--- config.mk ---
export PLATFORM = asap7
export DESIGN_NAME = memwb_stage
export DESIGN_NICKNAME = d
export VERILOG_FILES = /design/src/rtl/memwb_stage.sv
export SDC_FILE = /design/constraint.sdc
export NUM_CORES = 1
export LEC_CHECK = 0
export CORE_ASPECT_RATIO = 1.2
export CORE_MARGIN = 1
export CORE_UTILIZATION = 30
export CORNER = BC
export CTS_BUF_LIST = BUFx4_ASAP7_75t_R
export CTS_CLUSTER_SIZE = 8
export DETAILED_ROUTE_END_ITERATION = 8
export DONT_BUFFER_PORTS = 1
export PLACE_DENSITY = 0.44
export SLEW_MARGIN = 20
export SYNTH_ARGS = -nofsm -noshare
export SYNTH_HDL_FRONTEND = slang
export SYNTH_SLANG_ARGS = --single-unit
--- constraint.sdc ---
# times in ps, capacitances in fF
create_clock -name clk -period 220 [get_ports clk]
set_input_delay 11 -clock clk [delete_from_list [all_inputs] [get_ports clk]]
set_output_delay 11 -clock clk [all_outputs]
set_load 0.5 [all_outputs]
--- src/rtl/memwb_stage.sv ---
// Memory / writeback stage: issues data-BRAM and accelerator-bus accesses and
// retires every writeback source through one fixed-latency in-order pipe.
module memwb_stage #(
  parameter int DATA_W      = 16,
  parameter int DADDR_W     = 11,
  parameter int REG_W       = 4,
  parameter int BUS_ADDR_W  = 3,
  parameter int MEM_LAT     = 1,
  parameter int BUS_TIMEOUT = 255
) (
  input  logic                  clk,
  input  logic                  rst,
  input  logic                  ex_alutoreg,
  input  logic                  ex_memtoreg,
  input  logic                  ex_bustoreg,
  input  logic                  ex_memread,
  input  logic                  ex_memwrite,
  input  logic                  ex_buswrite,
  input  logic                  ex_halt,
  input  logic [DATA_W-1:0]     ex_alu_out,
  input  logic [DATA_W-1:0]     ex_data2,
  input  logic [REG_W-1:0]      ex_dest,
  input  logic [BUS_ADDR_W-1:0] ex_bus_addr,
  output logic                  dmem_ren,
  output logic                  dmem_wren,
  output logic [DADDR_W-1:0]    dmem_addr,
  output logic [DATA_W-1:0]     dmem_data_to,
  input  logic [DATA_W-1:0]     dmem_data_from,
  output logic                  bus_wr,
  output logic                  bus_rd,
  output logic [BUS_ADDR_W-1:0] bus_addr,
  output logic [DATA_W-1:0]     bus_wdata,
  input  logic [DATA_W-1:0]     bus_rdata,
  input  logic                  bus_ack,
  output logic                  stall,
  output logic                  wb_en,
  output logic [REG_W-1:0]      wb_dest,
  output logic [DATA_W-1:0]     wb_data,
  output logic                  halt,
  output logic                  bus_err
);

  localparam int CNT_W = (BUS_TIMEOUT < 2) ? 1 : $clog2(BUS_TIMEOUT + 1);
  localparam int LAST  = MEM_LAT - 1;

  typedef enum logic {S_IDLE, S_WAIT} state_t;

  state_t                  r_state;
  state_t                  w_state_nxt;
  logic [CNT_W-1:0]        r_cnt;
  logic                    r_halt;
  logic                    r_err;
  logic [BUS_ADDR_W-1:0]   r_bus_addr;

  // Retire pipe: slot 0 is written on accept, slot LAST drives the register file.
  logic                    r_vld_p  [MEM_LAT];
  logic                    r_load_p [MEM_LAT];
  logic [REG_W-1:0]        r_dest_p [MEM_LAT];
  logic [DATA_W-1:0]       r_pay_p  [MEM_LAT];

  logic                    w_active;
  logic                    w_idle_acc;
  logic                    w_push;
  logic                    w_push_load;
  logic [DATA_W-1:0]       w_push_pay;
  logic                    w_bus_rd;
  logic                    w_stall;
  logic                    w_timeout;

  // Side effects are only permitted while running, out of reset, and not waiting on the bus.
  assign w_active   = !r_halt && !rst;
  assign w_idle_acc = w_active && (r_state == S_IDLE);

  // Bus-read FSM next state, retire-pipe push selection and stall generation.
  always_comb begin
    w_state_nxt = r_state;
    w_push      = 1'b0;
    w_push_load = 1'b0;
    w_push_pay  = '0;
    w_bus_rd    = 1'b0;
    w_stall     = 1'b0;
    w_timeout   = 1'b0;
    unique case (r_state)
      S_IDLE: begin
        if (w_active) begin
          if (ex_memtoreg) begin
            // A store issued alongside a load suppresses the load's writeback.
            if (!ex_memwrite) begin
              w_push      = 1'b1;
              w_push_load = 1'b1;
            end
          end else if (ex_bustoreg) begin
            w_bus_rd = 1'b1;
            if (bus_ack) begin
              w_push     = 1'b1;
              w_push_pay = bus_rdata;
            end else begin
              w_stall     = 1'b1;
              w_state_nxt = S_WAIT;
            end
          end else if (ex_alutoreg) begin
            w_push     = 1'b1;
            w_push_pay = ex_alu_out;
          end
        end
      end
      S_WAIT: begin
        if (!w_active) begin
          // Halt abandons the outstanding read without a writeback.
          w_state_nxt = S_IDLE;
        end else begin
          w_bus_rd = 1'b1;
          if (bus_ack) begin
            w_push      = 1'b1;
            w_push_pay  = bus_rdata;
            w_state_nxt = S_IDLE;
          end else if (r_cnt == CNT_W'(BUS_TIMEOUT)) begin
            w_push      = 1'b1;
            w_timeout   = 1'b1;
            w_state_nxt = S_IDLE;
          end else begin
            w_stall = 1'b1;
          end
        end
      end
      default: w_state_nxt = S_IDLE;
    endcase
  end

  // FSM state, wait counter and sticky status flags.
  always_ff @(posedge clk) begin
    if (rst) begin
      r_state <= S_IDLE;
      r_cnt   <= '0;
      r_halt  <= 1'b0;
      r_err   <= 1'b0;
    end else begin
      r_state <= w_state_nxt;
      if ((r_state == S_WAIT) && (w_state_nxt == S_WAIT))
        r_cnt <= r_cnt + CNT_W'(1);
      else
        r_cnt <= '0;
      if (ex_halt)
        r_halt <= 1'b1;
      if (w_timeout)
        r_err <= 1'b1;
    end
  end

  // Capture the bus address while idle so it is held for the whole wait.
  always_ff @(posedge clk) begin
    if (r_state == S_IDLE)
      r_bus_addr <= ex_bus_addr;
  end

  // Retire-pipe valid bits: a bubble enters whenever nothing is pushed.
  always_ff @(posedge clk) begin
    if (rst) begin
      for (int i = 0; i < MEM_LAT; i++)
        r_vld_p[i] <= 1'b0;
    end else begin
      r_vld_p[0] <= w_push;
      for (int i = 1; i < MEM_LAT; i++)
        r_vld_p[i] <= r_vld_p[i-1];
    end
  end

  // Retire-pipe payload; qualified by the valid bits so it needs no reset.
  always_ff @(posedge clk) begin
    r_load_p[0] <= w_push_load;
    r_dest_p[0] <= ex_dest;
    r_pay_p[0]  <= w_push_pay;
    for (int i = 1; i < MEM_LAT; i++) begin
      r_load_p[i] <= r_load_p[i-1];
      r_dest_p[i] <= r_dest_p[i-1];
      r_pay_p[i]  <= r_pay_p[i-1];
    end
  end

  assign dmem_ren     = w_idle_acc && ex_memread && !ex_memwrite;
  assign dmem_wren    = w_idle_acc && ex_memwrite;
  assign dmem_addr    = ex_alu_out[DADDR_W-1:0];
  assign dmem_data_to = ex_data2;

  assign bus_rd    = w_bus_rd;
  assign bus_wr    = w_idle_acc && ex_buswrite;
  assign bus_wdata = bus_wr ? ex_data2 : '0;
  assign bus_addr  = w_bus_rd ? ((r_state == S_WAIT) ? r_bus_addr : ex_bus_addr)
                              : (bus_wr ? ex_bus_addr : '0);
  assign stall     = w_stall;

  // Load data arrives from the BRAM exactly when its slot reaches the end of the pipe.
  assign wb_en   = r_vld_p[LAST];
  assign wb_dest = r_vld_p[LAST] ? r_dest_p[LAST] : '0;
  assign wb_data = !r_vld_p[LAST] ? '0 :
                   (r_load_p[LAST] ? dmem_data_from : r_pay_p[LAST]);

  assign halt    = r_halt;
  assign bus_err = r_err;

endmodule

==> results of run 1 <==
[critical path, cell delays in order (launching register included)]
cell,delay [ps]
DFFHQNx2_ASAP7_75t_R,51
OR4x2_ASAP7_75t_R,41
OR5x1_ASAP7_75t_R,43
OA211x2_ASAP7_75t_R,28
[synthesized netlist by cell type]
| library cell | number |
|---|---|
| OR4x2_ASAP7_75t_R | 1 |
| AO32x1_ASAP7_75t_R | 20 |
| AND3x1_ASAP7_75t_R | 5 |
| AND4x1_ASAP7_75t_R | 2 |
| INVx1_ASAP7_75t_R | 10 |
| OR3x4_ASAP7_75t_R | 1 |
| DFFHQNx1_ASAP7_75t_R | 36 |
| OAI21x1_ASAP7_75t_R | 3 |
| OR5x1_ASAP7_75t_R | 1 |
| OR3x1_ASAP7_75t_R | 1 |
| OA211x2_ASAP7_75t_R | 15 |
| XNOR2x2_ASAP7_75t_R | 2 |
| AND2x2_ASAP7_75t_R | 25 |
| AND4x2_ASAP7_75t_R | 1 |
| NOR2x1_ASAP7_75t_R | 10 |
| BUFx2_ASAP7_75t_R | 34 |
| BUFx3_ASAP7_75t_R | 2 |
| OR4x1_ASAP7_75t_R | 1 |
| XOR2x2_ASAP7_75t_R | 1 |
| OA21x2_ASAP7_75t_R | 5 |
| NAND2x1_ASAP7_75t_R | 20 |
| AND3x2_ASAP7_75t_R | 2 |
| AO21x1_ASAP7_75t_R | 6 |
| AND2x4_ASAP7_75t_R | 1 |
[path summary, 6_finish.rpt]
check                 from            end  slack (ps)
setup / recovery  r_cnt[0]          stall           4
setup reg to reg   r_state  r_pay_p[0][2]          14
hold / removal         rst        bus_err           1
hold reg to reg   r_cnt[7]       r_cnt[7]          47
[through the flow]
step | hold slack [ps] | power (mW)
after global placement | 1.86 | 0.307
after global routing | 0.0122 | 0.502
final | 1.00 | 0.487
after detailed placement | 1.85 | 0.307
after floorplan | 1.80 | 0.316
after CTS | -10.4 | 0.490
[routing by layer]
| metal | up-vias | track usage [%] | wire length (um) |
|---|---|---|---|
| M5 | 0 | 3.31 | 61 |
| M6 | 0 | 0 | 0 |
| M7 | - | 0 | 0 |
| M1 | 852 | - | - |
| M3 | 202 | 14.2 | 361 |
| M2 | 1109 | 12.3 | 235 |
| M4 | 101 | 3.94 | 100 |
[timing repair]
item,4_1_cts,5_1_grt
gates resized for setup,0,2
setup buffers,0,2
endpoints found under the setup margin,0,1
hold buffers,101,4
endpoints found under the hold margin,33,4
[final cells by class]
| class | count | area, um^2 |
|---|---|---|
| multi-input combinational | 123 | 12.4 |
| timing repair buffer | 108 | 7.92 |
| fill | 411 | 50.0 |
| sequential | 36 | 10.5 |
| inverter | 10 | 0.452 |
| tap | 74 | 2.16 |
| clock inverter | 3 | 0.219 |
| clock buffer | 5 | 0.510 |
[kinds of logic after synthesis]
kind of cell	after synthesis
AOI/OAI and AO/OA	49
DFF	36
buffers and inverters	46
and+or+nand+nor	71
xor gates and xnor gates	3
[power breakdown]
group          switching [mW]  internal (mW)  leakage (nW)
Combinational          0.0319         0.0459          14.9
Sequential            0.00498          0.253          5.86
Clock                  0.0903         0.0612         0.527
Total                   0.127          0.360          21.3
[registers in the layout, summed over array words and instances, names as in the netlist]
register	cells
r_pay_p	16
r_cnt	8
r_dest_p	4
r_bus_addr	3
bus_err	1
halt	1
r_load_p	1
r_state	1
r_vld_p	1
==> out/results.txt, run 1 <==
Run status: finished clean
Die Area: 128 um^2
Largest family of logic cells by synthesized area: simple AND/OR/NAND/NOR gates
Post-Synthesis Cells: 205
Wire length of the first global-routing pass: 1110 um
XOR/XNOR Fraction of Synth Area: 1.85%
Site Rows: 37
Ys Warns: 1
Total of buffers placed on input and output ports: 0
Final setup violating endpoints: 0
Number of levels the H-tree was split into: 2
Initial core utilization: 30.9%
Die height: 12.2 um
Headroom to the max-slew limit: 75.2%
Final min period: 216 ps
Count of distinct cell types in the synthesized netlist: 24
Synth Register Bits: 36
Timing-limited maximum frequency: 4.64 GHz
Half-perimeter wire length after placement: 516 um
Post-synthesis average cell area: 0.127 um^2
Clock input transition at the sequential cells of the worst setup and hold paths: 17 ps
Maximum capacitance violations: 0
Data required time at the worst endpoint: 209 ps
Total CTS buffers: 5
Area Growth Syn to Fin: 31.4%
Worst setup EP type: primary output
Synth top area cells: DFFHQNx1_ASAP7_75t_R (40%), BUFx2_ASAP7_75t_R (9.5%), AO32x1_ASAP7_75t_R (9.0%)
Routability Congestion: 0.520
Utilization after layout: 40.6%
Leakage power of the design: 21.3 nW
Number of remaining DRC errors: 0
Net count of the finished layout: 365
Final wirelength: 759 um
Nature of the critical path startpoint: flop
Routed via count divided by cell count: 6.31
Via count of the first global-routing pass: 2282
Post-Synthesis Net Count: 286
Leading cell type in the layout, fill and taps excluded: BUFx2_ASAP7_75t_R
Design Area, Final: 34.2 um^2
Clock skew after layout: 2.24 ps
Chip Width: 10.5 um
Share of cells above drive strength 1: 60.4%
Number of hold violations in the final report: 0
Worst-case vdd ir drop: 3.15 mV
Count of antenna diodes in the layout: 0
Simple-gate share of the synthesized area: 24.9%
Sequential area share after synthesis: 40.4%
Number of nets with antenna violations after detailed routing: 0
Clock Path Buffers: 2
Share of the synthesized area in compound gates (AO/OA/AOI/OAI): 21.0%
Cell Area, Synth: 26.0 um^2
Detailed-router iteration count before antenna repair: 3
Power per unit of standard cell area: 14300 mW/mm^2
Worst slack at placement: 37.6 ps
Largest fanout of any net on the critical path: 5
Number of max-slew violations in the final report: 0
Area leader, netlist: DFFHQNx1_ASAP7_75t_R
Number of cells on the worst hold path: 4
Pin count of the biggest net entering global routing: 27
Sinks on Clock Net: 36
GR Util All Layers: 6.89%
Leading cell types in the layout, fill and taps excluded: BUFx2_ASAP7_75t_R (105), DFFHQNx1_ASAP7_75t_R (35), AND2x2_ASAP7_75t_R (25)
Data arrival time of the worst path: 205 ps
CTS Root Cell: BUFx4_ASAP7_75t_R
Remaining global-route overflow: 0
Path class of the lowest-slack min-delay path: primary input to flop
Number of placed instances with taps included: 244
Portion of synthesized cell area occupied by the leading cell type: 40.4%
Post-detailed-placement cell area: 25.6 um^2
Clock tree from TritonCTS: built
Wire length per cell: 2.11 um
Insertion delay to the later sink of the worst-skew pair: 41 ps
Critical path class: flop to primary output
I/O pin count: 155
Iteration-0 DRC count of the detailed router: 26
Share of the clock period used by the worst path: 98.1%
RSZ-0062 raised after global routing: no
Pin slew with the least headroom to its limit: 79.3 ps
Logic depth of the worst register-to-register path: 5
Adder and majority gate portion of the synthesized area: 0%
Non-filler instance count after layout: 359
Setup TNS: 0 ps
Via count of the routed design: 2264
Least setup slack across all paths after layout: 4.26 ps
Core region area: 84.2 um^2
Note: power is estimated with default switching activity, not from simulation.
==> run 2: changes to the inputs <==
Settings changed: CELL_PAD_IN_SITES_DETAIL_PLACEMENT set to 1, CELL_PAD_IN_SITES_GLOBAL_PLACEMENT set to 1, PLACE_DENSITY 0.44 to 0.57.
==> run 2 against run 1 <==
  * Wire length is 3.8% higher
  * Non-clock buffer count is 2 lower
  * Clock skew is 0.27 ps higher
  * Core utilization is 0.21 points lower
  * Largest cell class unchanged
  * Largest power group unchanged
==> out/results.txt, run 2 (synthesis gave the netlist of run 1 again) <==
Final wirelength: 788 um
Run status: finished clean
Share of the clock period used by the worst path: 97.2%
Routed via count divided by cell count: 6.32
Count of antenna diodes in the layout: 0
Iteration-0 DRC count of the detailed router: 59
Chip Width: 10.5 um
Detailed-router iteration count before antenna repair: 2
Setup Buffers After CTS: 0
Die height: 12.2 um
Leakage power of the design: 21.0 nW
Clock Path Buffers: 2
Clock skew after layout: 2.51 ps
Via count of the routed design: 2256
Maximum capacitance violations: 0
CTS Root Cell: BUFx4_ASAP7_75t_R
Leading cell type in the layout, fill and taps excluded: BUFx2_ASAP7_75t_R
Initial core utilization: 30.9%
Critical path class: flop to primary output
Routability Congestion: 0.530
Final min period: 214 ps
Via count of the first global-routing pass: 2392
Number of levels the H-tree was split into: 2
Remaining global-route overflow: 0
Wire length per cell: 2.21 um
Largest fanout of any net on the critical path: 5
Share of cells above drive strength 1: 60.1%
Non-filler instance count after layout: 357
Headroom to the max-slew limit: 73.9%
Number of remaining DRC errors: 0
Number of placed instances with taps included: 244
Die Area: 128 um^2
GR Util All Layers: 7.26%
Max FFs per register: 16
Net count of the finished layout: 363
Number of hold violations in the final report: 0
Pin slew with the least headroom to its limit: 83.4 ps
Number of max-slew violations in the final report: 0
Logic depth of the worst register-to-register path: 5
Pin count of the biggest net entering global routing: 27
Worst-case vdd ir drop: 3.65 mV
Registers with the highest flip-flop counts: r_pay_p: 16 flops, r_cnt: 8 flops, r_dest_p: 4 flops
Data arrival time of the worst path: 203 ps
Path class of the lowest-slack min-delay path: primary input to flop
Area Growth Syn to Fin: 30.8%
I/O pin count: 155
RSZ-0062 raised after global routing: no
Leading cell types in the layout, fill and taps excluded: BUFx2_ASAP7_75t_R (105), DFFHQNx1_ASAP7_75t_R (35), AND2x2_ASAP7_75t_R (25)
Clock tree from TritonCTS: built
Total CTS buffers: 5
Power per unit of standard cell area: 14300 mW/mm^2
Data required time at the worst endpoint: 209 ps
Number of nets with antenna violations after detailed routing: 0
Clock input transition at the sequential cells of the worst setup and hold paths: 17 ps
Nature of the critical path startpoint: flop
Final setup violating endpoints: 0
Worst setup EP type: primary output
Half-perimeter wire length after placement: 541 um
Setup TNS: 0 ps
Site Rows: 37
Insertion delay to the later sink of the worst-skew pair: 42 ps
Wire length of the first global-routing pass: 1170 um
Core region area: 84.2 um^2
Top register by number of flip-flops: r_pay_p
Sinks on Clock Net: 36
Number of cells on the worst hold path: 4
Timing-limited maximum frequency: 4.68 GHz
Total of buffers placed on input and output ports: 0
-- run 2: per-stage QoR --
step	power, mW	setup slack [ps]	hold WS (ps)	cell area (um^2)	util, %
2_1_floorplan	0.316	49.1	1.80	26.0	-
3_3_place_gp	0.306	43.8	1.86	25.6	30.4
3_5_place_dp	0.307	38.1	1.85	25.6	30.4
4_1_cts	0.489	0.963	-10.6	33.7	40.0
5_1_grt	0.502	1.70	1.48	34.0	40.4
6_report	0.487	6.20	1.53	34.0	40.4
-- run 2: worst max-delay path: stages (launching register included) --
cell	delay (ps)
DFFHQNx2_ASAP7_75t_R	51
OR4x2_ASAP7_75t_R	41
OR5x1_ASAP7_75t_R	40
OA211x2_ASAP7_75t_R	28
-- run 2: power breakdown --
group          internal (mW)  total (mW)  switching (mW)
Combinational         0.0459      0.0780          0.0320
Sequential             0.253       0.258         0.00498
Clock                 0.0612       0.151          0.0903
-- run 2: cell type report --
cell class,count,area (um^2)
Fill cell,549,50.1
Multi-Input combinational cell,123,12.4
Sequential cell,36,10.5
Timing Repair Buffer,106,7.74
Tap cell,74,2.16
Clock buffer,5,0.510
Inverter,10,0.452
Clock inverter,3,0.219
-- run 2: worst paths after layout --
path              slack (ps)  startpoint            end
setup reg to reg          12     r_state  r_pay_p[0][4]
setup / recovery           6    r_cnt[0]          stall
hold / removal             2         rst        bus_err
hold reg to reg           49    r_cnt[3]       r_cnt[3]
-- run 2: repair_timing --
action                                  4_1_cts  5_1_grt
resized for setup                             0        2
endpoints found under the hold margin        35        4
hold buffers                                101        4
endpoints found under the setup margin        0        1
-- run 2: routing by layer --
metal  global-route usage, %  routed length, um
M4                      4.64                101
M3                      15.5                379
M6                         0                  0
M7                         0                  0
M2                      12.2                252
M5                      3.15                 54
==> run 3: changes to the inputs <==
Settings changed: BUFFER_PORTS_ARGS set to -buffer_cell BUFx2_ASAP7_75t_R, DONT_BUFFER_PORTS 1 to unset, PLACE_DENSITY 0.57 to 0.8.
==> run 3 against run 2 <==
  * Sequential share of layout area is 7.3 points lower
  * Combinational power grew 72%
  * Flip-flop and latch count unchanged
  * Wire length rose by 20%
  * Clock power is essentially flat
  * Critical path type unchanged
  * Critical endpoint unchanged
  * Largest power group unchanged
==> out/results.txt, run 3 (synthesis gave the netlist of run 1 again) <==
Run status: finished clean
Die height: 12.2 um
Worst-case vdd ir drop: 3.95 mV
Number of levels the H-tree was split into: 2
Remaining global-route overflow: 0
Initial core utilization: 30.9%
Via count of the routed design: 2862
Total CTS buffers: 5
Leading cell types in the layout, fill and taps excluded: BUFx2_ASAP7_75t_R (244), DFFHQNx1_ASAP7_75t_R (36), AND2x2_ASAP7_75t_R (25)
Half-perimeter wire length after placement: 653 um
Worst setup EP type: primary output
CTS Root Cell: BUFx4_ASAP7_75t_R
Clock skew after layout: 1.86 ps
Leakage power of the design: 27.9 nW
Leading cell type in the layout, fill and taps excluded: BUFx2_ASAP7_75t_R
Maximum capacitance violations: 0
Final min period: 212 ps
Number of hold violations in the final report: 0
Sinks on Clock Net: 36
Cts repair resizes: 0
Pin count of the biggest net entering global routing: 27
Final wirelength: 942 um
Data arrival time of the worst path: 201 ps
Final Hold Slack: 0.695 ps
Net count of the finished layout: 506
Insertion delay to the later sink of the worst-skew pair: 41 ps
RSZ-0062 raised after global routing: no
Clock input transition at the sequential cells of the worst setup and hold paths: 17 ps
Clock Path Buffers: 2
Routed via count divided by cell count: 5.72
Overall power consumption: 0.542 mW
Site Rows: 37
Path class of the lowest-slack min-delay path: primary input to flop
Area Growth Syn to Fin: 71.0%
GR Util All Layers: 8.87%
Count of antenna diodes in the layout: 0
I/O pin count: 155
Max FFs per register: 16
Core region area: 84.2 um^2
Routability Congestion: 0.545
Number of remaining DRC errors: 0
Largest fanout of any net on the critical path: 19
Top register by number of flip-flops: r_pay_p
Critical path class: flop to primary output
Share of the clock period used by the worst path: 96.4%
Via count of the first global-routing pass: 3142
Share of cells above drive strength 1: 73.0%
Wire length per cell: 1.88 um
Registers with the highest flip-flop counts: r_pay_p: 16 flops, r_cnt: 8 flops, r_dest_p: 4 flops
Power per unit of standard cell area: 12200 mW/mm^2
Headroom to the max-slew limit: 76.9%
Total of buffers placed on input and output ports: 154
Detailed-router iteration count before antenna repair: 3
Number of max-slew violations in the final report: 0
Die Area: 128 um^2
Nature of the critical path startpoint: flop
Timing-limited maximum frequency: 4.71 GHz
Iteration-0 DRC count of the detailed router: 51
Wire length of the first global-routing pass: 1470 um
Chip Width: 10.5 um
Final setup violating endpoints: 0
Number of nets with antenna violations after detailed routing: 0
Clock tree from TritonCTS: built
Setup TNS: 0 ps
Pin slew with the least headroom to its limit: 74.0 ps
Data required time at the worst endpoint: 209 ps
run 3: cell types whose count changed in the layout (fill, tap and decap cells not counted):
cell | previous run | this run
BUFx2_ASAP7_75t_R | 105 | 244
BUFx3_ASAP7_75t_R | 1 | 5
DFFHQNx1_ASAP7_75t_R | 35 | 36
DFFHQNx2_ASAP7_75t_R | 1 | 0
INVx1_ASAP7_75t_R | 9 | 10
INVx2_ASAP7_75t_R | 3 | 2
run 3: final timing paths:
| check | start | to | slack, ps | cells after the start |
|---|---|---|---|---|
| worst max-delay path | r_state | stall | 8 | 5 |
| worst min-delay path | ex_alutoreg | r_vld_p[0] | 0.7 | 3 |
| worst min register to register | r_bus_addr[2] | r_bus_addr[2] | 42 | 2 |
| worst max register to register | r_state | r_pay_p[0][9] | 29 | 4 |
run 3: critical path, stage by stage (launching register included):
cell	delay [ps]
DFFHQNx1_ASAP7_75t_R	51
INVx1_ASAP7_75t_R	16
AO21x1_ASAP7_75t_R	25
AND2x4_ASAP7_75t_R	23
OA211x2_ASAP7_75t_R	30
BUFx2_ASAP7_75t_R	14
run 3: power breakdown:
| part | switching, mW | leakage, nW | internal (mW) |
|---|---|---|---|
| combinational | 0.0496 | 21.6 | 0.0846 |
| clock | 0.0884 | 0.527 | 0.0612 |
| sequential | 0.00491 | 5.81 | 0.253 |
| total | 0.143 | 27.9 | 0.399 |
run 3: repair_timing:
| item | 4_1_cts | 5_1_grt |
|---|---|---|
| hold buffers | 90 | 0 |
| hold endpoints to repair | 29 | 0 |
| setup endpoints to repair | 1 | 0 |
| setup buffers | 3 | 0 |
run 3: layout make-up:
type | instances | area [um^2]
fillers | 682 | 39.7
repair buffers | 249 | 18.2
multi-input cells | 123 | 12.4
flip-flops and latches | 36 | 10.5
well taps | 74 | 2.16
clock buffers | 5 | 0.510
inverters | 10 | 0.437
clock inverters | 3 | 0.219
run 3: routing by layer:
metal	global-route usage, %	vias up	routed length (um)
M7	0	-	0
M6	0	0	0
M5	5.13	0	85
M4	2.11	96	65
M3	19.7	197	472
M2	16.1	1435	318
M1	-	1134	-
run 3: per-stage QoR:
step / cell area (um^2) / instances / setup slack, ps / util [%]
finish: 44.5 / 500 / 7.84 / 52.8
global route: 44.5 / 500 / 2.28 / 52.8
CTS: 44.5 / 500 / 9.12 / 52.8
detailed placement: 36.9 / 399 / 34.5 / 43.9
global placement: 36.9 / 399 / 36.4 / 43.9
floorplan: 26.0 / 205 / 49.1 / -
